This design was run with modified .lib files in place of the original ASAP7 PDK's. Gate delays, capacitances and power were changed (see the excerpt below), so these are not the results of the original ASAP7. The PDK's .lef, .gds and wire RC files are unchanged.

File: src/rtl/cpu_pkg.sv
// -----------------------------------------------------------------------------
// cpu_pkg
// Shared types for the execute stage and the branch unit.
//   aluop_e      : 16 data-processing opcodes, standard ARM encoding
//   cond_e       : 4-bit condition field encodings
//   flags_t      : packed NZCV register, bit 3 = N ... bit 0 = V
//   exec_state_e : execute stage sequencing states
//   cond_pass()  : evaluates a condition field against a flag set
//   writes_rd()  : 0 for the compare-only opcodes (TST/TEQ/CMP/CMN)
// -----------------------------------------------------------------------------
package cpu_pkg;

  typedef enum logic [3:0] {
    OP_AND = 4'h0,
    OP_EOR = 4'h1,
    OP_SUB = 4'h2,
    OP_RSB = 4'h3,
    OP_ADD = 4'h4,
    OP_ADC = 4'h5,
    OP_SBC = 4'h6,
    OP_RSC = 4'h7,
    OP_TST = 4'h8,
    OP_TEQ = 4'h9,
    OP_CMP = 4'hA,
    OP_CMN = 4'hB,
    OP_ORR = 4'hC,
    OP_MOV = 4'hD,
    OP_BIC = 4'hE,
    OP_MVN = 4'hF
  } aluop_e;

  typedef enum logic [3:0] {
    COND_EQ = 4'h0,
    COND_NE = 4'h1,
    COND_CS = 4'h2,
    COND_CC = 4'h3,
    COND_MI = 4'h4,
    COND_PL = 4'h5,
    COND_VS = 4'h6,
    COND_VC = 4'h7,
    COND_HI = 4'h8,
    COND_LS = 4'h9,
    COND_GE = 4'hA,
    COND_LT = 4'hB,
    COND_GT = 4'hC,
    COND_LE = 4'hD,
    COND_AL = 4'hE,
    COND_NV = 4'hF
  } cond_e;

  typedef struct packed {
    logic n;
    logic z;
    logic c;
    logic v;
  } flags_t;

  typedef enum logic [1:0] {
    IDLE     = 2'd0,
    MUL_BUSY = 2'd1,
    MUL_DONE = 2'd2
  } exec_state_e;

  // The 1111 encoding is treated as "always" rather than "never".
  function automatic logic cond_pass(input cond_e cond, input flags_t f);
    logic pass;
    case (cond)
      COND_EQ: pass = f.z;
      COND_NE: pass = !f.z;
      COND_CS: pass = f.c;
      COND_CC: pass = !f.c;
      COND_MI: pass = f.n;
      COND_PL: pass = !f.n;
      COND_VS: pass = f.v;
      COND_VC: pass = !f.v;
      COND_HI: pass = f.c && !f.z;
      COND_LS: pass = !f.c || f.z;
      COND_GE: pass = (f.n == f.v);
      COND_LT: pass = (f.n != f.v);
      COND_GT: pass = !f.z && (f.n == f.v);
      COND_LE: pass = f.z || (f.n != f.v);
      default: pass = 1'b1;
    endcase
    return pass;
  endfunction

  function automatic logic writes_rd(input aluop_e op);
    return !((op == OP_TST) || (op == OP_TEQ) || (op == OP_CMP) || (op == OP_CMN));
  endfunction

endpackage

File: src/rtl/seq_multiplier.sv
// -----------------------------------------------------------------------------
// seq_multiplier
// Iterative shift-add multiplier: one multiplier bit per clock.
//   clk, rst_n       : clock, asynchronous active-low reset
//   start            : load operands and begin (ignored semantics while busy
//                      are the caller's responsibility)
//   multiplicand     : XLEN-bit operand shifted left each iteration
//   multiplier       : XLEN-bit operand consumed LSB first
//   done             : high in the cycle whose edge performs the last iteration
//   product          : low XLEN bits of the running product
// -----------------------------------------------------------------------------
module seq_multiplier #(
  parameter int XLEN       = 32,
  parameter int MUL_CYCLES = 32
) (
  input  logic            clk,
  input  logic            rst_n,
  input  logic            start,
  input  logic [XLEN-1:0] multiplicand,
  input  logic [XLEN-1:0] multiplier,
  output logic            done,
  output logic [XLEN-1:0] product
);

  localparam int CNT_W = (MUL_CYCLES > 1) ? $clog2(MUL_CYCLES) : 1;
  localparam logic [CNT_W-1:0] LAST_ITER = CNT_W'(MUL_CYCLES - 1);

  logic [XLEN-1:0]  acc_q, acc_d;
  logic [XLEN-1:0]  mcand_q, mcand_d;
  logic [XLEN-1:0]  mplier_q, mplier_d;
  logic [CNT_W-1:0] count_q, count_d;
  logic             busy_q, busy_d;

  // Only the low XLEN product bits are kept, so bits shifted out of the
  // multiplicand can never reach the result and are simply dropped.
  always_comb begin
    acc_d    = acc_q;
    mcand_d  = mcand_q;
    mplier_d = mplier_q;
    count_d  = count_q;
    busy_d   = busy_q;
    if (start) begin
      acc_d    = '0;
      mcand_d  = multiplicand;
      mplier_d = multiplier;
      count_d  = '0;
      busy_d   = 1'b1;
    end else if (busy_q) begin
      if (mplier_q[0]) begin
        acc_d = acc_q + mcand_q;
      end
      mcand_d  = mcand_q << 1;
      mplier_d = mplier_q >> 1;
      if (count_q == LAST_ITER) begin
        count_d = '0;
        busy_d  = 1'b0;
      end else begin
        count_d = count_q + 1'b1;
      end
    end
  end

  always_ff @(posedge clk or negedge rst_n) begin
    if (!rst_n) begin
      acc_q    <= '0;
      mcand_q  <= '0;
      mplier_q <= '0;
      count_q  <= '0;
      busy_q   <= 1'b0;
    end else begin
      acc_q    <= acc_d;
      mcand_q  <= mcand_d;
      mplier_q <= mplier_d;
      count_q  <= count_d;
      busy_q   <= busy_d;
    end
  end

  assign done    = busy_q && (count_q == LAST_ITER);
  assign product = acc_q;

endmodule

File: src/rtl/exec_alu_stage.sv
// -----------------------------------------------------------------------------
// exec_alu_stage
// Execute stage after src2shift: data-processing ALU or iterative MUL,
// condition evaluation against an internal NZCV register, registered result
// handed to writeback over valid/ready.
//   CLOCK_50, RESET_N        : clock (rising edge), async active-low reset
//   in_valid / in_ready      : upstream handshake
//   CTRL_aluop/setflags/cond : opcode, S bit, condition field
//   CTRL_mul                 : 1 selects MUL (Rd = Rn * src2)
//   RF_Rn, src2              : operands (src2 already shifted)
//   carryBit, was_shifted    : shifter carry-out and whether it is meaningful
//   out_valid / out_ready    : writeback handshake
//   alu_result, write_en     : registered result and Rd write enable
//   flags                    : NZCV register {N,Z,C,V}
// -----------------------------------------------------------------------------
module exec_alu_stage
  import cpu_pkg::*;
#(
  parameter int XLEN       = 32,
  parameter int MUL_CYCLES = 32
) (
  input  logic            CLOCK_50,
  input  logic            RESET_N,
  input  logic            in_valid,
  output logic            in_ready,
  input  logic [3:0]      CTRL_aluop,
  input  logic            CTRL_setflags,
  input  logic [3:0]      CTRL_cond,
  input  logic            CTRL_mul,
  input  logic [XLEN-1:0] RF_Rn,
  input  logic [XLEN-1:0] src2,
  input  logic            carryBit,
  input  logic            was_shifted,
  output logic            out_valid,
  input  logic            out_ready,
  output logic [XLEN-1:0] alu_result,
  output logic            write_en,
  output logic [3:0]      flags
);

  exec_state_e     state_q, state_d;
  logic            out_valid_q, out_valid_d;
  logic [XLEN-1:0] alu_result_q, alu_result_d;
  logic            write_en_q, write_en_d;
  flags_t          flags_q, flags_d;
  logic            mul_setflags_q, mul_setflags_d;

  aluop_e          op;
  logic            accept;
  logic            cond_ok;
  logic            mul_start;
  logic            mul_done;
  logic [XLEN-1:0] mul_product;

  logic [XLEN-1:0] add_a, add_b;
  logic            add_cin;
  logic            is_arith;
  logic [XLEN:0]   sum;
  logic [XLEN-1:0] logic_res;
  logic [XLEN-1:0] alu_res;
  flags_t          alu_flags;

  assign op       = aluop_e'(CTRL_aluop);
  assign in_ready = (state_q == IDLE) && (!out_valid_q || out_ready);
  assign accept   = in_valid && in_ready;
  assign cond_ok  = cond_pass(cond_e'(CTRL_cond), flags_q);

  // Every arithmetic opcode is folded onto one XLEN+1 bit adder: subtraction
  // is a + ~b + 1, so the adder carry-out is directly ARM's NOT-borrow C.
  always_comb begin
    add_a     = '0;
    add_b     = '0;
    add_cin   = 1'b0;
    is_arith  = 1'b0;
    logic_res = '0;
    case (op)
      OP_SUB, OP_CMP: begin
        add_a = RF_Rn;  add_b = ~src2;  add_cin = 1'b1;       is_arith = 1'b1;
      end
      OP_RSB: begin
        add_a = src2;   add_b = ~RF_Rn; add_cin = 1'b1;       is_arith = 1'b1;
      end
      OP_ADD, OP_CMN: begin
        add_a = RF_Rn;  add_b = src2;   add_cin = 1'b0;       is_arith = 1'b1;
      end
      OP_ADC: begin
        add_a = RF_Rn;  add_b = src2;   add_cin = flags_q.c;  is_arith = 1'b1;
      end
      OP_SBC: begin
        add_a = RF_Rn;  add_b = ~src2;  add_cin = flags_q.c;  is_arith = 1'b1;
      end
      OP_RSC: begin
        add_a = src2;   add_b = ~RF_Rn; add_cin = flags_q.c;  is_arith = 1'b1;
      end
      OP_AND, OP_TST: logic_res = RF_Rn & src2;
      OP_EOR, OP_TEQ: logic_res = RF_Rn ^ src2;
      OP_ORR:         logic_res = RF_Rn | src2;
      OP_MOV:         logic_res = src2;
      OP_BIC:         logic_res = RF_Rn & ~src2;
      OP_MVN:         logic_res = ~src2;
      default:        logic_res = '0;
    endcase
  end

  assign sum     = {1'b0, add_a} + {1'b0, add_b} + {{XLEN{1'b0}}, add_cin};
  assign alu_res = is_arith ? sum[XLEN-1:0] : logic_res;

  // Overflow is judged on the adder's actual inputs, after any inversion.
  always_comb begin
    alu_flags   = flags_q;
    alu_flags.n = alu_res[XLEN-1];
    alu_flags.z = (alu_res == '0);
    if (is_arith) begin
      alu_flags.c = sum[XLEN];
      alu_flags.v = (add_a[XLEN-1] == add_b[XLEN-1]) &&
                    (sum[XLEN-1] != add_a[XLEN-1]);
    end else if (was_shifted) begin
      alu_flags.c = carryBit;
    end
  end

  seq_multiplier #(
    .XLEN       (XLEN),
    .MUL_CYCLES (MUL_CYCLES)
  ) u_mul (
    .clk          (CLOCK_50),
    .rst_n        (RESET_N),
    .start        (mul_start),
    .multiplicand (RF_Rn),
    .multiplier   (src2),
    .done         (mul_done),
    .product      (mul_product)
  );

  // A beat leaving on out_ready clears out_valid unless something refills
  // the register on the same edge. A failed condition (MUL included) always
  // yields an immediate empty beat so writeback still sees program order.
  always_comb begin
    state_d        = state_q;
    out_valid_d    = out_valid_q;
    alu_result_d   = alu_result_q;
    write_en_d     = write_en_q;
    flags_d        = flags_q;
    mul_setflags_d = mul_setflags_q;
    mul_start      = 1'b0;

    if (out_valid_q && out_ready) begin
      out_valid_d = 1'b0;
    end

    case (state_q)
      IDLE: begin
        if (accept) begin
          if (!cond_ok) begin
            out_valid_d  = 1'b1;
            alu_result_d = '0;
            write_en_d   = 1'b0;
          end else if (CTRL_mul) begin
            mul_start      = 1'b1;
            mul_setflags_d = CTRL_setflags;
            state_d        = MUL_BUSY;
          end else begin
            out_valid_d  = 1'b1;
            alu_result_d = alu_res;
            write_en_d   = writes_rd(op);
            if (CTRL_setflags) begin
              flags_d = alu_flags;
            end
          end
        end
      end
      MUL_BUSY: begin
        if (mul_done) begin
          state_d = MUL_DONE;
        end
      end
      MUL_DONE: begin
        out_valid_d  = 1'b1;
        alu_result_d = mul_product;
        write_en_d   = 1'b1;
        if (mul_setflags_q) begin
          flags_d.n = mul_product[XLEN-1];
          flags_d.z = (mul_product == '0);
        end
        state_d = IDLE;
      end
      default: state_d = IDLE;
    endcase
  end

  always_ff @(posedge CLOCK_50 or negedge RESET_N) begin
    if (!RESET_N) begin
      state_q        <= IDLE;
      out_valid_q    <= 1'b0;
      alu_result_q   <= '0;
      write_en_q     <= 1'b0;
      flags_q        <= '0;
      mul_setflags_q <= 1'b0;
    end else begin
      state_q        <= state_d;
      out_valid_q    <= out_valid_d;
      alu_result_q   <= alu_result_d;
      write_en_q     <= write_en_d;
      flags_q        <= flags_d;
      mul_setflags_q <= mul_setflags_d;
    end
  end

  assign out_valid  = out_valid_q;
  assign alu_result = alu_result_q;
  assign write_en   = write_en_q;
  assign flags      = flags_q;

endmodule

File: config.mk
export PLATFORM = asap7
export DESIGN_NAME = exec_alu_stage
export DESIGN_NICKNAME = d
export VERILOG_FILES = /design/src/rtl/cpu_pkg.sv /design/src/rtl/seq_multiplier.sv /design/src/rtl/exec_alu_stage.sv
export SDC_FILE = /design/constraint.sdc
export NUM_CORES = 1
export LEC_CHECK = 0
export BUFFER_PORTS_ARGS = -buffer_cell BUFx4_ASAP7_75t_R
export CAP_MARGIN = 20
export CORE_MARGIN = 1
export CORE_UTILIZATION = 50
export CORNER = TC
export DETAILED_ROUTE_END_ITERATION = 10
export GPL_TIMING_DRIVEN = 0
export PLACE_DENSITY = 0.8
export SKIP_CTS_REPAIR_TIMING = 1
export SLEW_MARGIN = 15
export SYNTH_ARGS = -nofsm -noshare
export SYNTH_HDL_FRONTEND = slang
export SYNTH_HIERARCHICAL = 1
export SYNTH_MINIMUM_KEEP_SIZE = 0
export SYNTH_SLANG_ARGS = --single-unit
export TC_NLDM_LIB_FILES = /design/modified/asap7sc7p5t_AO_RVT_TT_nldm_211120.lib /design/modified/asap7sc7p5t_INVBUF_RVT_TT_nldm_220122.lib /design/modified/asap7sc7p5t_OA_RVT_TT_nldm_211120.lib /design/modified/asap7sc7p5t_SIMPLE_RVT_TT_nldm_211120.lib /design/modified/asap7sc7p5t_SEQ_RVT_TT_nldm_220123.lib
export TNS_END_PERCENT = 30
File: constraint.sdc
# times in ps, capacitances in fF
create_clock -name CLOCK_50 -period 2370 [get_ports CLOCK_50]
set_input_delay 711 -clock CLOCK_50 [delete_from_list [all_inputs] [get_ports CLOCK_50]]
set_output_delay 711 -clock CLOCK_50 [all_outputs]
set_load 2 [all_outputs]
File: asap7_excerpts/config.mk
# Some lines of asap7/config.mk
# A value set with ?= is a default, which the design's own settings replace.
export DONT_USE_CELLS          = *x1p*_ASAP7* *xp*_ASAP7*
export DONT_USE_CELLS          += SDF* ICG*
export IO_PLACER_H             ?= M4
export IO_PLACER_V             ?= M5
export PLACE_DENSITY ?= 0.60
export MIN_ROUTING_LAYER       ?= M2
export MIN_CLK_ROUTING_LAYER   ?= M4
export MAX_ROUTING_LAYER       ?= M7
File: asap7_excerpts/tech.lef
# Some lines of asap7/lef/asap7_tech_1x_201209.lef
LAYER M2
  TYPE ROUTING ;
  DIRECTION HORIZONTAL ;
  WIDTH 0.018 ;
  PITCH 0.045 0.036 ;
END M2
LAYER M3
  TYPE ROUTING ;
  DIRECTION VERTICAL ;
  PITCH 0.036 ;
  WIDTH 0.018 ;
END M3
LAYER M4
  TYPE ROUTING ;
  DIRECTION HORIZONTAL ;
  PITCH 0.048 ;
  WIDTH 0.024 ;
END M4
LAYER M5
  TYPE ROUTING ;
  DIRECTION VERTICAL ;
  PITCH 0.048 ;
  WIDTH 0.024 ;
END M5
LAYER M6
  TYPE ROUTING ;
  DIRECTION HORIZONTAL ;
  PITCH 0.064 ;
  WIDTH 0.032 ;
END M6
LAYER M7
  TYPE ROUTING ;
  DIRECTION VERTICAL ;
  PITCH 0.064 ;
  WIDTH 0.032 ;
  TYPE ROUTING ;
  DIRECTION VERTICAL ;
END M7
# Some lines of asap7/lef/asap7sc7p5t_28_R_1x_220121a.lef
SITE asap7sc7p5t
  CLASS CORE ;
  SIZE 0.054 BY 0.270 ;
END asap7sc7p5t
File: asap7_excerpts/setRC.tcl
# Some lines of asap7/setRC.tcl
# kohm/um and fF/um, for estimates until the routed wires are extracted.
set_layer_rc -layer M2 -resistance 4.62311E-02 -capacitance 1.84542E-01
set_layer_rc -layer M3 -resistance 3.63251E-02 -capacitance 1.53955E-01
set_layer_rc -layer M4 -resistance 2.03083E-02 -capacitance 1.89434E-01
set_layer_rc -layer M5 -resistance 1.93005E-02 -capacitance 1.71593E-01
set_layer_rc -layer M6 -resistance 1.18619E-02 -capacitance 1.76146E-01
set_layer_rc -layer M7 -resistance 1.25311E-02 -capacitance 1.47030E-01
set_wire_rc -signal -resistance 3.23151E-02 -capacitance 1.73323E-01
set_wire_rc -clock -resistance 5.13971E-02 -capacitance 1.44549E-01
File: asap7_excerpts/modified/cells.lib
/* Modified .lib (not the original ASAP7 values) */
/* An excerpt, not the whole library; the values are the modified ones that the flow read. It holds,
   for a selection of cell families, the type with the most instances after synthesis (run 1). Some
   cells of the worst setup path after layout (run 1) are included. Some of that path's arcs have
   their delay table, with only the index points near the path's slews and loads. Of an arc's
   conditions, only those that set its delay on the path are kept. The other tables are samples, cut
   to their first index points. Units and nominal conditions, the same in each file, are given once.
   Other cells, attributes and tables are omitted. */
/* /design/modified/asap7sc7p5t_AO_RVT_TT_nldm_211120.lib (modified) */
library (asap7sc7p5t_AO_RVT_TT_nldm_211120) {
  delay_model : table_lookup;
  capacitive_load_unit (1,ff);
  leakage_power_unit : "1pW";
  time_unit : "1ps";
  voltage_unit : "1V";
  nom_voltage : 0.7;
  lu_table_template (delay_template_7x7_x1) {
    variable_1 : input_net_transition;
    variable_2 : total_output_net_capacitance;
  }
  power_lut_template (power_template_7x7_x1) {
    variable_1 : input_transition_time;
    variable_2 : total_output_net_capacitance;
  }
  cell (AO21x1_ASAP7_75t_R) {
    area : 0.08748;
    leakage_power () {
      value : 69.1598;
    }
    pin (Y) {
      direction : output;
      function : "(A1 * A2) + (B)";
      max_capacitance : 46.08;
      internal_power () {
        related_pin : "B";
        when : "(!A1 * !A2)";
        rise_power (power_template_7x7_x1) {
          index_1 ("5, 10, 20");
          index_2 ("0.72, 1.44");
          values ( \
            "0.0586218, 0.0609731", \
            "0.056209, 0.0584275", \
            "0.0538449, 0.0557146" \
          );
        }
      }
    }
    pin (A1) {
      direction : input;
      capacitance : 0.544905;
    }
    pin (A2) {
      direction : input;
      capacitance : 0.55862;
    }
    pin (B) {
      direction : input;
      capacitance : 0.559322;
    }
  }
  cell (AO32x1_ASAP7_75t_R) {
    area : 0.11664;
    pin (Y) {
      direction : output;
      function : "(A1 * A2 * A3) + (B1 * B2)";
      max_capacitance : 46.08;
      timing () {
        related_pin : "B1";
        timing_sense : positive_unate;
        timing_type : combinational;
        when : "(A1 * A2 * !A3 * B2)";
        cell_fall (delay_template_7x7_x1) {
          index_1 ("10, 20");
          index_2 ("1.44, 2.88");
          values ( \
            "46.3047, 54.1762", \
            "50.2607, 58.273" \
          );
        }
      }
    }
    pin (A1) {
      direction : input;
      capacitance : 0.492351;
    }
    pin (A2) {
      direction : input;
      capacitance : 0.408535;
    }
    pin (A3) {
      direction : input;
      capacitance : 0.45602;
    }
    pin (B1) {
      direction : input;
      capacitance : 0.43419;
    }
    pin (B2) {
      direction : input;
      capacitance : 0.39311;
    }
  }
}
/* /design/modified/asap7sc7p5t_INVBUF_RVT_TT_nldm_220122.lib (modified) */
library (asap7sc7p5t_INVBUF_RVT_TT_nldm_211120) {
  lu_table_template (delay_template_7x7_x1) {
    variable_1 : input_net_transition;
    variable_2 : total_output_net_capacitance;
  }
  cell (BUFx2_ASAP7_75t_R) {
    area : 0.0729;
    leakage_power () {
      value : 145.976;
    }
    pin (Y) {
      direction : output;
      function : "A";
      max_capacitance : 92.16;
    }
    pin (A) {
      direction : input;
      capacitance : 0.726619;
    }
  }
  cell (BUFx4_ASAP7_75t_R) {
    area : 0.10206;
    pin (Y) {
      direction : output;
      function : "A";
      max_capacitance : 184.32;
      timing () {
        related_pin : "A";
        timing_sense : positive_unate;
        timing_type : combinational;
        cell_fall (delay_template_7x7_x1) {
          index_1 ("5, 10, 20");
          index_2 ("5.76, 11.52");
          values ( \
            "57.3709, 68.7727", \
            "60.5171, 71.9207", \
            "67.4116, 78.8206" \
          );
        }
      }
    }
    pin (A) {
      direction : input;
      capacitance : 0.732701;
    }
  }
  cell (INVx1_ASAP7_75t_R) {
    area : 0.04374;
    leakage_power () {
      value : 38.3691;
    }
    pin (Y) {
      direction : output;
      function : "!A";
      max_capacitance : 46.08;
      timing () {
        related_pin : "A";
        timing_sense : negative_unate;
        timing_type : combinational;
        cell_rise (delay_template_7x7_x1) {
          index_1 ("40, 80, 160");
          index_2 ("1.44, 2.88, 5.76");
          values ( \
            "32.0828, 43.766, 61.9409", \
            "43.5911, 60.0481, 84.1954", \
            "59.3723, 82.2446, 115.895" \
          );
        }
      }
    }
    pin (A) {
      direction : input;
      capacitance : 0.719116;
    }
  }
}
/* /design/modified/asap7sc7p5t_OA_RVT_TT_nldm_211120.lib (modified) */
library (asap7sc7p5t_OA_RVT_TT_nldm_211120) {
  lu_table_template (delay_template_7x7_x1) {
    variable_1 : input_net_transition;
    variable_2 : total_output_net_capacitance;
  }
  cell (OA21x2_ASAP7_75t_R) {
    area : 0.10206;
    leakage_power () {
      value : 136.923;
    }
    pin (Y) {
      direction : output;
      function : "(A1 * B) + (A2 * B)";
      max_capacitance : 92.16;
    }
    pin (A1) {
      direction : input;
      capacitance : 0.665621;
    }
    pin (A2) {
      direction : input;
      capacitance : 0.701869;
    }
    pin (B) {
      direction : input;
      capacitance : 0.687185;
    }
  }
  cell (OA31x2_ASAP7_75t_R) {
    area : 0.2187;
    pin (Y) {
      direction : output;
      function : "(A1 * B1) + (A2 * B1) + (A3 * B1)";
      max_capacitance : 92.16;
      timing () {
        related_pin : "A3";
        timing_sense : positive_unate;
        timing_type : combinational;
        cell_fall (delay_template_7x7_x1) {
          index_1 ("40, 80");
          index_2 ("1.44, 2.88, 5.76");
          values ( \
            "60.2308, 66.8832, 77.6326", \
            "72.8635, 79.5536, 90.6445" \
          );
        }
      }
    }
    pin (A1) {
      direction : input;
      capacitance : 1.05811;
    }
    pin (A2) {
      direction : input;
      capacitance : 1.06358;
    }
    pin (A3) {
      direction : input;
      capacitance : 1.27637;
    }
    pin (B1) {
      direction : input;
      capacitance : 0.60216;
    }
  }
}
/* /design/modified/asap7sc7p5t_SIMPLE_RVT_TT_nldm_211120.lib (modified) */
library (asap7sc7p5t_SIMPLE_RVT_TT_nldm_211120) {
  lu_table_template (delay_template_7x7_x1) {
    variable_1 : input_net_transition;
    variable_2 : total_output_net_capacitance;
  }
  power_lut_template (power_template_7x7_x1) {
    variable_1 : input_transition_time;
    variable_2 : total_output_net_capacitance;
  }
  cell (AND3x1_ASAP7_75t_R) {
    area : 0.08748;
    leakage_power () {
      value : 110.836;
    }
    pin (Y) {
      direction : output;
      function : "(A * B * C)";
      max_capacitance : 46.08;
    }
    pin (A) {
      direction : input;
      capacitance : 0.619243;
    }
    pin (B) {
      direction : input;
      capacitance : 0.580666;
    }
    pin (C) {
      direction : input;
      capacitance : 0.579904;
    }
  }
  cell (AND4x1_ASAP7_75t_R) {
    area : 0.10206;
    pin (Y) {
      direction : output;
      function : "(A * B * C * D)";
      max_capacitance : 46.08;
      timing () {
        related_pin : "C";
        timing_sense : positive_unate;
        timing_type : combinational;
        cell_rise (delay_template_7x7_x1) {
          index_1 ("40, 80");
          index_2 ("0.72, 1.44");
          values ( \
            "70.63, 79.001", \
            "80.8348, 89.434" \
          );
        }
      }
    }
    pin (A) {
      direction : input;
      capacitance : 0.624351;
    }
    pin (B) {
      direction : input;
      capacitance : 0.580147;
    }
    pin (C) {
      direction : input;
      capacitance : 0.576769;
    }
    pin (D) {
      direction : input;
      capacitance : 0.596168;
    }
  }
  cell (FAx1_ASAP7_75t_R) {
    area : 0.20412;
    pin (CON) {
      direction : output;
      function : "(!A * !B) + (!A * !CI) + (!B * !CI)";
      max_capacitance : 46.08;
      timing () {
        related_pin : "CI";
        timing_sense : negative_unate;
        timing_type : combinational;
        when : "(!A * B)";
        cell_rise (delay_template_7x7_x1) {
          index_1 ("20, 40");
          index_2 ("2.88, 5.76, 11.52");
          values ( \
            "83.2193, 130.178, 223.071", \
            "96.8287, 143.49, 236.535" \
          );
        }
      }
    }
    pin (SN) {
      direction : output;
      function : "(A * B * !CI) + (A * !B * CI) + (!A * B * CI) + (!A * !B * !CI)";
      max_capacitance : 46.08;
    }
    pin (A) {
      direction : input;
      capacitance : 2.41159;
    }
    pin (B) {
      direction : input;
      capacitance : 2.63566;
    }
    pin (CI) {
      direction : input;
      capacitance : 1.97269;
    }
  }
  cell (MAJx2_ASAP7_75t_R) {
    area : 0.13122;
    leakage_power () {
      value : 176.977;
    }
    pin (Y) {
      direction : output;
      function : "(A * B) + (A * C) + (B * C)";
      max_capacitance : 92.16;
    }
    pin (A) {
      direction : input;
      capacitance : 0.788856;
    }
    pin (B) {
      direction : input;
      capacitance : 1.48858;
    }
    pin (C) {
      direction : input;
      capacitance : 1.26589;
    }
  }
  cell (NAND2x1_ASAP7_75t_R) {
    area : 0.08748;
    leakage_power () {
      value : 66.6019;
    }
    pin (Y) {
      direction : output;
      function : "(!A) + (!B)";
      max_capacitance : 46.08;
      timing () {
        related_pin : "A";
        timing_sense : negative_unate;
        timing_type : combinational;
        cell_rise (delay_template_7x7_x1) {
          index_1 ("5, 10, 20");
          index_2 ("0.72, 1.44");
          values ( \
            "15.9807, 20.5456", \
            "18.6225, 23.3372", \
            "24.2561, 28.8819" \
          );
        }
      }
      internal_power () {
        related_pin : "B";
        rise_power (power_template_7x7_x1) {
          index_1 ("5, 10");
          index_2 ("0.72, 1.44, 2.88");
          values ( \
            "0.116337, 0.120965, 0.124713", \
            "0.11176, 0.115386, 0.11958" \
          );
        }
      }
    }
    pin (A) {
      direction : input;
      capacitance : 1.03969;
    }
    pin (B) {
      direction : input;
      capacitance : 1.03985;
    }
  }
  cell (NOR2x1_ASAP7_75t_R) {
    area : 0.08748;
    leakage_power () {
      value : 52.5202;
    }
    pin (Y) {
      direction : output;
      function : "(!A * !B)";
      max_capacitance : 46.08;
      timing () {
        related_pin : "A";
        timing_sense : negative_unate;
        timing_type : combinational;
        cell_rise (delay_template_7x7_x1) {
          index_1 ("5, 10, 20");
          index_2 ("0.72, 1.44");
          values ( \
            "13.7693, 17.9317", \
            "16, 20.1953", \
            "19.5418, 24.2101" \
          );
        }
      }
    }
    pin (A) {
      direction : input;
      capacitance : 1.1015;
    }
    pin (B) {
      direction : input;
      capacitance : 1.1189;
    }
  }
  cell (OR3x1_ASAP7_75t_R) {
    area : 0.08748;
    leakage_power () {
      value : 69.1505;
    }
    pin (Y) {
      direction : output;
      function : "(A) + (B) + (C)";
      max_capacitance : 46.08;
      timing () {
        related_pin : "A";
        timing_sense : positive_unate;
        timing_type : combinational;
        cell_rise (delay_template_7x7_x1) {
          index_1 ("5, 10, 20");
          index_2 ("0.72, 1.44");
          values ( \
            "17.9613, 22.0927", \
            "20.2235, 24.3471", \
            "24.1048, 28.2384" \
          );
        }
      }
    }
    pin (A) {
      direction : input;
      capacitance : 0.715726;
    }
    pin (B) {
      direction : input;
      capacitance : 0.669205;
    }
    pin (C) {
      direction : input;
      capacitance : 0.669551;
    }
  }
  cell (TIEHIx1_ASAP7_75t_R) {
    area : 0.04374;
    leakage_power () {
      value : 0.815455;
    }
    pin (H) {
      direction : output;
      function : "1";
    }
  }
  cell (XNOR2x2_ASAP7_75t_R) {
    area : 0.16038;
    leakage_power () {
      value : 253.095;
    }
    pin (Y) {
      direction : output;
      function : "(A * B) + (!A * !B)";
      max_capacitance : 92.16;
      timing () {
        related_pin : "B";
        timing_sense : negative_unate;
        timing_type : combinational;
        when : "!A";
        cell_rise (delay_template_7x7_x1) {
          index_1 ("20, 40");
          index_2 ("1.44, 2.88");
          values ( \
            "49.0833, 54.0411", \
            "56.5035, 61.4568" \
          );
        }
      }
    }
    pin (A) {
      direction : input;
      capacitance : 0.982382;
    }
    pin (B) {
      direction : input;
      capacitance : 0.949751;
    }
  }
}
/* /design/modified/asap7sc7p5t_SEQ_RVT_TT_nldm_220123.lib (modified) */
library (asap7sc7p5t_SEQ_RVT_TT_nldm_220123) {
  lu_table_template (delay_template_7x7) {
    variable_1 : input_net_transition;
    variable_2 : total_output_net_capacitance;
  }
  power_lut_template (passive_power_template_7x1) {
    variable_1 : input_transition_time;
  }
  cell (DFFASRHQNx1_ASAP7_75t_R) {
    area : 0.37908;
    leakage_power () {
      value : 256.814;
    }
    pin (QN) {
      direction : output;
      function : "IQN";
      max_capacitance : 46.08;
      timing () {
        related_pin : "CLK";
        timing_sense : non_unate;
        timing_type : rising_edge;
        cell_rise (delay_template_7x7) {
          index_1 ("5, 10");
          index_2 ("0.72, 1.44");
          values ( \
            "78.9804, 86.9678", \
            "81.6365, 89.6212" \
          );
        }
      }
    }
    pin (CLK) {
      direction : input;
      capacitance : 0.587882;
      internal_power () {
        when : "(!D * !RESETN * !SETN * !QN)";
        rise_power (passive_power_template_7x1) {
          index_1 ("5, 10, 20");
          values ( \
            "0.170889, 0.169029, 0.165906" \
          );
        }
      }
    }
    pin (D) {
      direction : input;
      capacitance : 0.713332;
    }
    pin (RESETN) {
      direction : input;
      capacitance : 0.939533;
    }
    pin (SETN) {
      direction : input;
      capacitance : 1.3709;
    }
    ff (IQN,IQNN) {
      clear : "!SETN";
      clocked_on : "CLK";
      next_state : "!D";
      preset : "!RESETN";
    }
  }
}
(results with the modified .lib)
Word level (Yosys, flattened, before mapping):

Cells that the tools add are included.

* register bits after elaboration: 143
* input bits: 80
* word-level logic and storage cells: 163

* bitwise gates (word level): 7
* equality and inequality tests: 43
* add/subtract/negate cells: 4
* reductions and logical operators: 44
* multiplexer cells: 51

Operator list (number)
* 2-to-1 mux 32 bit: 11
* case mux 32 bit (6 select lines): 1
* case mux 32 bit (2 select lines): 2
* case mux 32 bit (3 select lines): 1
* AND 32 bit: 2
* logical NOT 32 bit: 2
* NOT 32 bit: 2
* == test 4 bit (second input constant): 14
* adder 32 x 32 -> 33 bit: 1
* adder 33 x 1 -> 33 bit: 1
* adder 32 bit: 1
* == test 4 x 3 -> 1 bit (second input constant): 8
* bitwise OR 32 bit: 1
* bitwise XOR 32 bit: 1
* 2-to-1 mux 1 bit: 18
* AND reduction 6 bit: 3
* == test 4 x 2 -> 1 bit (second input constant): 4
* 2-to-1 mux 4 bit: 4
* 2-to-1 mux 5 bit: 3
* inequality test 2 bit (second input constant): 7
* case mux 1 bit (14 select lines): 1
* OR reduction 3 bit: 4
* 2-to-1 mux 2 bit: 5
* == test 4 x 1 -> 1 bit (second input constant): 2
* 22 further kinds: 50

Logic depth before layout (Yosys ltp):

Gate-level depths: netlist (run 1).

* word-level depth: 13
* gate-level depth with buffers: 23
* depth with buffers taken out: 18

By module:

The synthesis (run 1) kept the hierarchy.

Modules (own cells, without submodules)
* exec_alu_stage: times used 1, cells an instance 1604, area an instance 171.869 µm², seq. area each 15.542 µm²
* seq_multiplier: times used 1, cells an instance 850, area an instance 111.829 µm², seq. area each 38.666 µm²

Least setup slack after synthesis (run 1):

No wires, ideal clock.

* path type: input-to-reg
* start: input CTRL_aluop[1]
* end: register flags_q (netlist bit flags[2])
* path slack: 352.7 ps
* data required time: 2336.4 ps
* arrival time: 1983.7 ps
* buffers on the path: 6
* stages: 22
* cell sequence: BUFx6f BUFx3 BUFx3 BUFx2 BUFx2 AO21x1 AO21x1 AO32x1 FAx1 FAx1 INVx1 AOI21x1 OA31x2 AO32x1 BUFx3 XNOR2x2 AND4x1 AND3x1 AND4x1 AND5x1 AND4x1 AO21x2

* cells in the longest elaborated chain, start to end: 12
* elaborated cells on any way between the ends: 39
* those cells by class: add/sub: 2; eq/ne: 15; mux: 11; reduce/logical: 11

Ends and longest elaborated chain
* start, declared: line exec_alu_stage.sv:26 `input logic [3:0] CTRL_aluop,`
* == test 4 bit (tied with other cells): line exec_alu_stage.sv:76 `case (op)`
* OR reduction 6 bit (no source line) (tied with other cells)
* case mux 32 bit (2 select lines) or case mux 32 bit (3 select lines) (tied branches): line exec_alu_stage.sv:76
* adder 32 x 32 -> 33 bit: line exec_alu_stage.sv:105 `assign sum = {1'b0, add_a} + {1'b0, add_b} + {{XLEN{1'b0}}, add_cin};`
* adder 33 x 1 -> 33 bit: line exec_alu_stage.sv:105
* 2-to-1 mux 32 bit (*): line exec_alu_stage.sv:106 `assign alu_res = is_arith ? sum[XLEN-1:0] : logic_res;`
* logical NOT 32 bit (*): line exec_alu_stage.sv:112 `alu_flags.z = (alu_res == '0);`
* 2-to-1 mux 4 bit (*): line exec_alu_stage.sv:166 `if (CTRL_setflags) begin`
* 2-to-1 mux 4 bit (*): line exec_alu_stage.sv:158 `end else if (CTRL_mul) begin`
* 2-to-1 mux 4 bit (*): line exec_alu_stage.sv:154 `if (!cond_ok) begin`
* 2-to-1 mux 4 bit (*): line exec_alu_stage.sv:153 `if (accept) begin`
* case mux 2 bit (2 select lines) (*): line exec_alu_stage.sv:151 `case (state_q)`
* end signal, assigned: line exec_alu_stage.sv:204 `flags_q <= flags_d;`
* end, declared: line exec_alu_stage.sv:45 `flags_t flags_q, flags_d;`

Mark *: on every way between the ends. The rest lies on a longest branch, timed or not. The select of a mux whose other input is x is not followed.
A chain may end at the register's enable or synchronous reset.

Final worst setup path (run 1):

Ends and elaborated chain as after synthesis.

Use of the excerpt's cells after synthesis (run 1):

Instances and area
* AO21x1: number 277, total area 24.232 µm²
* INVx1: number 204, total area 8.923 µm²
* NAND2x1: number 201, total area 17.583 µm²
* OA21x2: number 150, total area 15.309 µm²
* DFFASRHQNx1: number 143, total area 54.208 µm²
* AND3x1: number 143, total area 12.510 µm²
* BUFx2: number 131, total area 9.550 µm²
* OR3x1: number 113, total area 9.885 µm²
* NOR2x1: number 92, total area 8.048 µm²
* XNOR2x2: number 88, total area 14.113 µm²
* AO32x1: number 51, total area 5.949 µm²
* AND4x1: number 39, total area 3.980 µm²
* MAJx2: number 22, total area 2.887 µm²
* OA31x2: number 4, total area 0.875 µm²
* FAx1: number 3, total area 0.612 µm²
* TIEHIx1: number 2, total area 0.087 µm²
* types not in the excerpt (43): number 791, total area 94.945 µm²
* total: number 2454, total area 283.698 µm²

Cell delays on the worst setup path of the routed design (run 1):

Loads are pin plus wire capacitance. Wire resistance can move a delay away from a plain table lookup.

* path type: input-to-reg
* arrival at the input port: 711.0 ps

Arc by arc
* BUFx4: arc A to Y, edges fall to fall, input wire delay 0.0 ps, input slew 0.1 ps, output load 7.69 fF, cell delay 57.8 ps, arrival at the output 768.8 ps
* BUFx6f: arc A to Y, edges fall to fall, input wire delay 0.5 ps, input slew 41.6 ps, output load 14.49 fF, cell delay 67.8 ps, arrival at the output 837.1 ps
* BUFx3: arc A to Y, edges fall to fall, input wire delay 1.1 ps, input slew 43.8 ps, output load 7.76 fF, cell delay 71.8 ps, arrival at the output 910.0 ps
* BUFx3: arc A to Y, edges fall to fall, input wire delay 1.0 ps, input slew 45.1 ps, output load 11.44 fF, cell delay 79.8 ps, arrival at the output 990.8 ps
* BUFx2: arc A to Y, edges fall to fall, input wire delay 2.4 ps, input slew 62.3 ps, output load 12.05 fF, cell delay 104.0 ps, arrival at the output 1097.3 ps
* BUFx2: arc A to Y, edges fall to fall, input wire delay 2.2 ps, input slew 92.0 ps, output load 11.71 fF, cell delay 114.0 ps, arrival at the output 1213.5 ps
* AO21x1: arc B to Y, edges fall to fall, input wire delay 4.3 ps, input slew 92.6 ps, output load 0.64 fF, cell delay 50.7 ps, arrival at the output 1268.4 ps
* AO21x1: arc A2 to Y, edges fall to fall, input wire delay 0.0 ps, input slew 16.4 ps, output load 0.61 fF, cell delay 30.5 ps, arrival at the output 1299.0 ps
* AO32x1: arc B1 to Y, edges fall to fall, input wire delay 0.1 ps, input slew 14.4 ps, output load 2.82 fF, cell delay 55.4 ps, arrival at the output 1354.4 ps
* FAx1: arc CI to CON, edges fall to rise, input wire delay 0.6 ps, input slew 38.3 ps, output load 4.49 fF, cell delay 121.5 ps, arrival at the output 1476.5 ps
* FAx1: arc CI to CON, edges rise to fall, input wire delay 0.8 ps, input slew 201.7 ps, output load 0.90 fF, cell delay 96.8 ps, arrival at the output 1574.1 ps
* INVx1: arc A to Y, edges fall to rise, input wire delay 0.1 ps, input slew 122.7 ps, output load 1.95 fF, cell delay 58.9 ps, arrival at the output 1633.1 ps
* AOI21x1: arc B to Y, edges rise to fall, input wire delay 0.1 ps, input slew 70.8 ps, output load 2.75 fF, cell delay 40.0 ps, arrival at the output 1673.2 ps
* OA31x2: arc A3 to Y, edges fall to fall, input wire delay 0.2 ps, input slew 45.3 ps, output load 1.77 fF, cell delay 63.4 ps, arrival at the output 1736.8 ps
* AO32x1: arc A3 to Y, edges fall to fall, input wire delay 0.1 ps, input slew 26.7 ps, output load 1.86 fF, cell delay 57.0 ps, arrival at the output 1793.9 ps
* BUFx3: arc A to Y, edges fall to fall, input wire delay 0.3 ps, input slew 28.4 ps, output load 5.94 fF, cell delay 59.0 ps, arrival at the output 1853.2 ps
* XNOR2x2: arc B to Y, edges fall to rise, input wire delay 0.4 ps, input slew 35.7 ps, output load 1.81 fF, cell delay 56.1 ps, arrival at the output 1909.8 ps
* AND4x1: arc B to Y, edges rise to rise, input wire delay 0.1 ps, input slew 23.3 ps, output load 0.66 fF, cell delay 63.3 ps, arrival at the output 1973.2 ps
* AND3x1: arc C to Y, edges rise to rise, input wire delay 0.0 ps, input slew 29.2 ps, output load 1.91 fF, cell delay 66.3 ps, arrival at the output 2039.5 ps
* AND4x1: arc C to Y, edges rise to rise, input wire delay 0.5 ps, input slew 47.4 ps, output load 0.86 fF, cell delay 74.1 ps, arrival at the output 2114.2 ps
* AND5x1: arc D to Y, edges rise to rise, input wire delay 0.1 ps, input slew 32.5 ps, output load 1.37 fF, cell delay 94.1 ps, arrival at the output 2208.3 ps
* AND4x1: arc C to Y, edges rise to rise, input wire delay 0.2 ps, input slew 44.3 ps, output load 1.08 fF, cell delay 75.9 ps, arrival at the output 2284.4 ps
* AO21x2: arc A1 to Y, edges rise to rise, input wire delay 0.1 ps, input slew 37.1 ps, output load 0.77 fF, cell delay 35.3 ps, arrival at the output 2319.8 ps

* arrival time: 2319.9 ps
* data required time: 2519.3 ps
* path slack: 199.4 ps

(results with the modified .lib)
==> impl_results.md, run 1 <==
- Syn Area/Cell: 0.116 sq um
- Hpwl dp: 7.64 mm
- Yosys cell types: 59
- Main synth FF type: DFFASRHQNx1
- Sequential element share of the synthesized area: 0.191
- Gate Count Post-Synth: around 2,500
- Critical path class: input pin to register
- Layout area overhead: 11.0%
- Chip Width: 25.8 um
- DR DRC count: 0
- Total Power: about 610 uW
- Die area: 667 sq um
- Cell total after placement: 2,888
- WP data required: 2519 ps
- Share of cells above drive strength 1: 0.379
- All-Layer GR Usage: 0.170
- Tightest Pin Transition: roughly 200 ps
- Vias in the first global route: 23,600
- Maximum vdd ir drop: 1080 uV
- Endpoint class of the critical path: register
- Initial core utilization: 0.508
- Cell Area, Synth: 284 sq um
- Post-layout util: 0.564
- Max Freq: 461 MHz
- RSZ-0062 raised after global routing: false
- ANT cells: 0
- Hold path cells: 1
- Port Buf Inserts: 117
- Period utilization: 0.916
- Grt ovf: 0
- Slew HR: 0.370
- Filler cells: a little under 3,000
- Drt initial violations: 1,057
- Yosys warning count: 33
- Final setup fails: 0
- Largest net degree at the start of global routing: 56
- FF-to-FF path depth: 17
- Setup TNS: 0 ps
- Height of the chip: 25.8 um
- P per Cell Area: 1950 mW/mm^2
- Final Critical Period: 2171 ps
- Most common cell after layout, fill and taps aside: AO21x1
- Vias post-DR: about 28,000
- CORE AREA: 558 sq um
- Post-DR wirelength/cell: approximately 3.3 um
- Drt total wl: 9.74 mm
- Status: finished, final reports clean
- Row count: 87
- Flops & latches, synth: 143
- TritonCTS buffer count: 17
- First-pass GRT wire length: roughly 14 mm
- Post-route non-filler standard cell count: approximately 2,900
- CTS sink cnt: 143
- Worst setup SP type: input pin
- Clock-pin slew on the worst setup and hold paths: between 30 and 40 ps
- Final hold vios: 0
- H-tree depth: 4
- CP Data Arrival Time: 2320 ps
- Asr flop ratio synth: 1.00
- GPL Wtd Cong: just under 0.7
- Highest fanout seen on the critical path: 10
- Max Buffers Root-to-Sink: 2
- Clk_skew: 24.5 ps
- Clock insertion delay at the later pin of the skew report: 199 ps
- Max Cap Viol: 0
- Commonest cells after routing, fill and taps aside: 277 x AO21x1, 204 x INVx1, 201 x NAND2x1
- Vias per cell: 9.43
- CTS root buffer: BUFx8
- Post-layout nets: 2,816
- TritonCTS clock tree: built
- Drt pass-1 iters: 4
- Leakage: approximately 210 nW
- Final slew viol count: 0
- Hold Path Class: register to register
- # IOs: 119
- Antenna viol nets, final: 0
- Hold WS: 92.1 ps
## registers in the layout, summed over array words and instances (netlist names)
name            count
u_mul/mplier_q     32
flags               4
out_valid           1
write_en            1
state_q             2
u_mul/product      32
u_mul/count_q       5
mul_setflags_q      1
alu_result         32
u_mul/mcand_q      32
u_mul/busy_q        1
## through the flow
stage | worst slack [ps] | area, sq um
2_1_floorplan | 353 | 290
3_3_place_gp | 49.9 | 307
3_5_place_dp | 49.3 | 308
4_1_cts | 244 | 315
5_1_grt | 190 | 315
6_report | 199 | 315
## path summary, 6_finish.rpt
path,slack (ps),from,endpoint
max in group asynchronous,1533,RESET_N,u_mul/mplier_q[19]$_DFFE_PN0P_
setup reg to reg,1117,flags[1]$_DFFE_PN0P_,flags[2]$_DFFE_PN0P_
hold / removal,92,alu_result[13]$_DFFE_PN0P_,alu_result[13]$_DFFE_PN0P_
min in group asynchronous,518,RESET_N,alu_result[11]$_DFFE_PN0P_
setup / recovery,199,CTRL_aluop[1],flags[2]$_DFFE_PN0P_
hold reg to reg,92,alu_result[13]$_DFFE_PN0P_,alu_result[13]$_DFFE_PN0P_
## routing by layer
layer  track usage  vias up  wire length [um]
M1               -     9347                 -
M2           0.355    14400              2730
M3           0.331     3346              4490
M4          0.0832      451              1930
M5          0.0648       14               573
M6               0        0                 9
M7               0        -                 0
## critical path, cell delays in order
cell     delay (ps)
BUFx4            58
BUFx6f           68
BUFx3            72
BUFx3            80
BUFx2           104
BUFx2           114
AO21x1           51
AO21x1           30
AO32x1           55
FAx1            122
FAx1             97
INVx1            59
AOI21x1          40
OA31x2           63
AO32x1           57
BUFx3            59
XNOR2x2          56
AND4x1           63
AND3x1           66
AND4x1           74
AND5x1           94
AND4x1           76
AO21x2           35
## kinds of logic after synthesis
logic type	after synthesis	share of synthesized area
DFF	143	0.191
buffers and inverters	397	0.0895
other	2	0.000308
xor gates and xnor gates	129	0.0729
and+or+nand+nor	924	0.305
adders and majority gates	26	0.0128
AOI/OAI and AO/OA	833	0.329
## layout make-up
class,instances,area [sq um],area share
plain buffers,185,15.9,0.0504
clock buffers,20,5.86,0.0186
clock inverters,12,1.25,0.00398
inverters,212,9.52,0.0302
multi-input cells,1912,204,0.648
flip-flops and latches,143,54.2,0.172
well taps,174,5.07,0.0161
tie cells,143,6.25,0.0199
repair buffers,119,12.9,0.0411
## power by group
group          total (mW)  switching [mW]  internal (mW)
Clock              0.0754          0.0451         0.0303
Combinational       0.415           0.267          0.149
Sequential          0.124          0.0445         0.0797
Total               0.615           0.356          0.259
## cells in the mapped netlist, types with 71 or more instances
library cell | count | area share
XNOR2x2 | 88 | 0.050
OR2x2 | 71 | 0.022
OA211x2 | 118 | 0.049
BUFx2 | 131 | 0.034
INVx1 | 204 | 0.031
NAND2x1 | 201 | 0.062
AO21x1 | 277 | 0.085
OA21x2 | 150 | 0.054
AND2x2 | 128 | 0.039
NOR2x1 | 92 | 0.028
DFFASRHQNx1 | 143 | 0.19
AND3x1 | 143 | 0.044
OR3x1 | 113 | 0.035
(Power assumes the default switching activity.)
==> inputs of run 2 (changes only) <==
--- a/config.mk
+++ b/config.mk
@@ -10,9 +10,10 @@
 export CORE_MARGIN = 1
 export CORE_UTILIZATION = 50
 export CORNER = TC
+export CTS_BUF_LIST = BUFx16f_ASAP7_75t_R
 export DETAILED_ROUTE_END_ITERATION = 10
 export GPL_TIMING_DRIVEN = 0
-export PLACE_DENSITY = 0.8
+export PLACE_DENSITY_LB_ADDON = 0.3
 export SKIP_CTS_REPAIR_TIMING = 1
 export SLEW_MARGIN = 15
 export SYNTH_ARGS = -nofsm -noshare
(results with the modified .lib)
==> run 2 against run 1 <==
Against the previous run:
- core utilization increased by 0.21 points
- setup slack worse by 71 ps
- register-to-register slack lost 20 ps
- combinational power barely moved
- count of clock-buffer cells in the layout decreased by 3
- first-iteration DRC count fell by 12%
- critical path depth is the same
- total power up 0.17%
- sequential share of layout area decreased by 0.064 points
- maximum frequency is 3.2% lower
- critical path type unchanged
- largest power group unchanged
- highest routed layer unchanged
==> impl_results.md, run 2 (synthesis gave the netlist of run 1 again) <==
- Post-layout nets: 2,817 (+0.036%)
- Leakage: 211 nW (+0.27%)
- Highest fanout seen on the critical path: 10 (unchanged)
- Status: finished, final reports clean
- Vias post-DR: 27,500 (+0.033%)
- Multi-input gate area: 204 sq um (unchanged)
- Commonest cells after routing, fill and taps aside: 277 x AO21x1, 204 x INVx1, 201 x NAND2x1
- CTS sink cnt: 143 (unchanged)
- Final Critical Period: 2242 ps (+71.2 ps)
- P per Cell Area: 1950 mW/mm^2 (-0.21%)
- Final setup fails: 0 (unchanged)
- Drt initial violations: 933 (-12%)
- Clk_skew: 16.2 ps (-8.29 ps)
- CORE AREA: 558 sq um (unchanged)
- Setup TNS: 0 ps (unchanged)
- Clock power share: 0.123 (about the same)
- Clock-pin slew on the worst setup and hold paths: 30 ps (-2 ps)
- Critical path class: input pin to register
- Switch share: 0.582 (+0.00313)
- Initial core utilization: 0.508 (unchanged)
- H-tree depth: 4 (unchanged)
- DR DRC count: 0 (unchanged)
- CTS root buffer: BUFx16f
- Cell total after placement: 2,889 (+0.035%)
- Drt pass-1 iters: 6 (+2)
- All-Layer GR Usage: 0.172 (+0.00223)
- Worst setup SP type: input pin
- WP data required: 2478 ps (-41 ps)
- Period utilization: 0.946 (+0.0300)
- ANT cells: 0 (unchanged)
- GPL Wtd Cong: 0.685 (-1.5%)
- Max Buffers Root-to-Sink: 2 (unchanged)
- First-pass GRT wire length: 14.0 mm (+0.95%)
- Grt ovf: 0 (unchanged)
- Cell Area, Placed: 308 sq um (+0.14%)
- Share of cells above drive strength 1: 0.379 (about the same)
- Die area: 667 sq um (unchanged)
- CP Data Arrival Time: 2350 ps (+30 ps)
- Flop pwr share: 0.203 (about the same)
- Maximum vdd ir drop: 1080 uV (about the same)
- Tightest Pin Transition: 211 ps (+9.38 ps)
- Post-route non-filler standard cell count: 2,921 (+0.034%)
- Clock insertion delay at the later pin of the skew report: 146 ps (-52 ps)
- TritonCTS clock tree: built
- Hpwl dp: 7.77 mm (+1.7%)
- Height of the chip: 25.8 um (unchanged)
- Switching power: 359 uW (+0.71%)
- Max Freq: 446 MHz (-3.2%)
- RSZ-0062 raised after global routing: false
- Largest net degree at the start of global routing: 54 (-3.6%)
- Port Buf Inserts: 117 (unchanged)
- Endpoint class of the critical path: register
- Chip Width: 25.8 um (unchanged)
- Layout area overhead: 11.5%
- Antenna viol nets, final: 0 (unchanged)
- Row count: 87 (unchanged)
- Max Cap Viol: 0 (unchanged)
- Finished Cell Area: 316 sq um (+0.37%)
- Most common cell after layout, fill and taps aside: AO21x1
- Filler cells: 2,944 (+2.1%)
- Final hold vios: 0 (unchanged)
- Internal power: 257 uW (-0.58%)
- Slew HR: 0.340 (-0.0293)
- Drt total wl: 9.99 mm (+2.5%)
- Sequential cell area: 54.2 sq um (unchanged)
- Hold Path Class: register to register
- # IOs: 119 (unchanged)
- Vias in the first global route: 23,100 (-2.3%)
- Final slew viol count: 0 (unchanged)
- Combinational Power Share: 0.674 (about the same)
- Post-DR wirelength/cell: 3.42 um (+2.5%)
- Vias per cell: 9.42 (about the same)
- TritonCTS buffer count: 17 (unchanged)
-- run 2: area by class of cell --
| cell class | count | area share |
|---|---|---|
| Buffer | 185 | 0.0502 |
| Clock buffer | 17 | 0.0172 |
| Clock inverter | 15 | 0.00761 |
| Inverter | 212 | 0.0301 |
| Multi-Input combinational cell | 1912 | 0.645 |
| Sequential cell | 143 | 0.171 |
| Tap cell | 174 | 0.0160 |
| Tie cell | 143 | 0.0198 |
| Timing Repair Buffer | 120 | 0.0423 |
-- run 2: worst paths after layout --
check | cells after the start | start | endpoint | slack [ps]
setup reg to reg | 17 | flags[1]$_DFFE_PN0P_ | flags[2]$_DFFE_PN0P_ | 1097
hold reg to reg | 1 | alu_result[26]$_DFFE_PN0P_ | alu_result[26]$_DFFE_PN0P_ | 93
max in group asynchronous | 4 | RESET_N | u_mul/mplier_q[16]$_DFFE_PN0P_ | 1448
hold / removal | 1 | alu_result[26]$_DFFE_PN0P_ | alu_result[26]$_DFFE_PN0P_ | 93
setup / recovery | 23 | CTRL_aluop[1] | flags[2]$_DFFE_PN0P_ | 128
min in group asynchronous | 2 | RESET_N | alu_result[13]$_DFFE_PN0P_ | 607
-- run 2: per-stage QoR --
| step | util | total power, mW | worst slack, ps | hold WS [ps] |
|---|---|---|---|---|
| 4_1_cts | 0.567 | 0.608 | 161 | 93.4 |
| 3_3_place_gp | 0.550 | 0.524 | 28.9 | 94.3 |
| 3_5_place_dp | 0.552 | 0.531 | 17.9 | 94.9 |
| 2_1_floorplan | - | 0.452 | 353 | 89.0 |
| 6_report | 0.567 | 0.616 | 128 | 92.7 |
| 5_1_grt | 0.567 | 0.635 | 117 | 97.1 |
-- run 2: layer usage --
metal | wire length [um] | track usage | vias to the layer above
M1 | - | - | 9349
M2 | 3010 | 0.380 | 14600
M3 | 4530 | 0.332 | 3145
M4 | 1900 | 0.0770 | 406
M5 | 532 | 0.0560 | 13
M6 | 11 | 0 | 0
M7 | 0 | 0 | -
-- run 2: power groups by stage --
stage                     sequential (mW)  clock [mW]  combinational, mW
final                               0.125      0.0759              0.415
after global routing                0.127      0.0780              0.430
after CTS                           0.124      0.0754              0.408
after detailed placement            0.125           0              0.406
after global placement              0.124           0              0.400
after floorplan                     0.119           0              0.333
-- run 2: critical path: stages --
cell,delay [ps]
BUFx4,58
BUFx6f,69
BUFx3,74
BUFx3,84
BUFx2,105
BUFx2,115
AO21x1,51
AO21x1,31
AO32x1,54
FAx1,123
FAx1,100
INVx1,60
AOI21x1,42
OA31x2,65
AO32x1,53
BUFx3,57
XNOR2x2,58
AND4x1,71
AND3x1,67
AND4x1,76
AND5x1,96
AND4x1,78
AO21x2,36
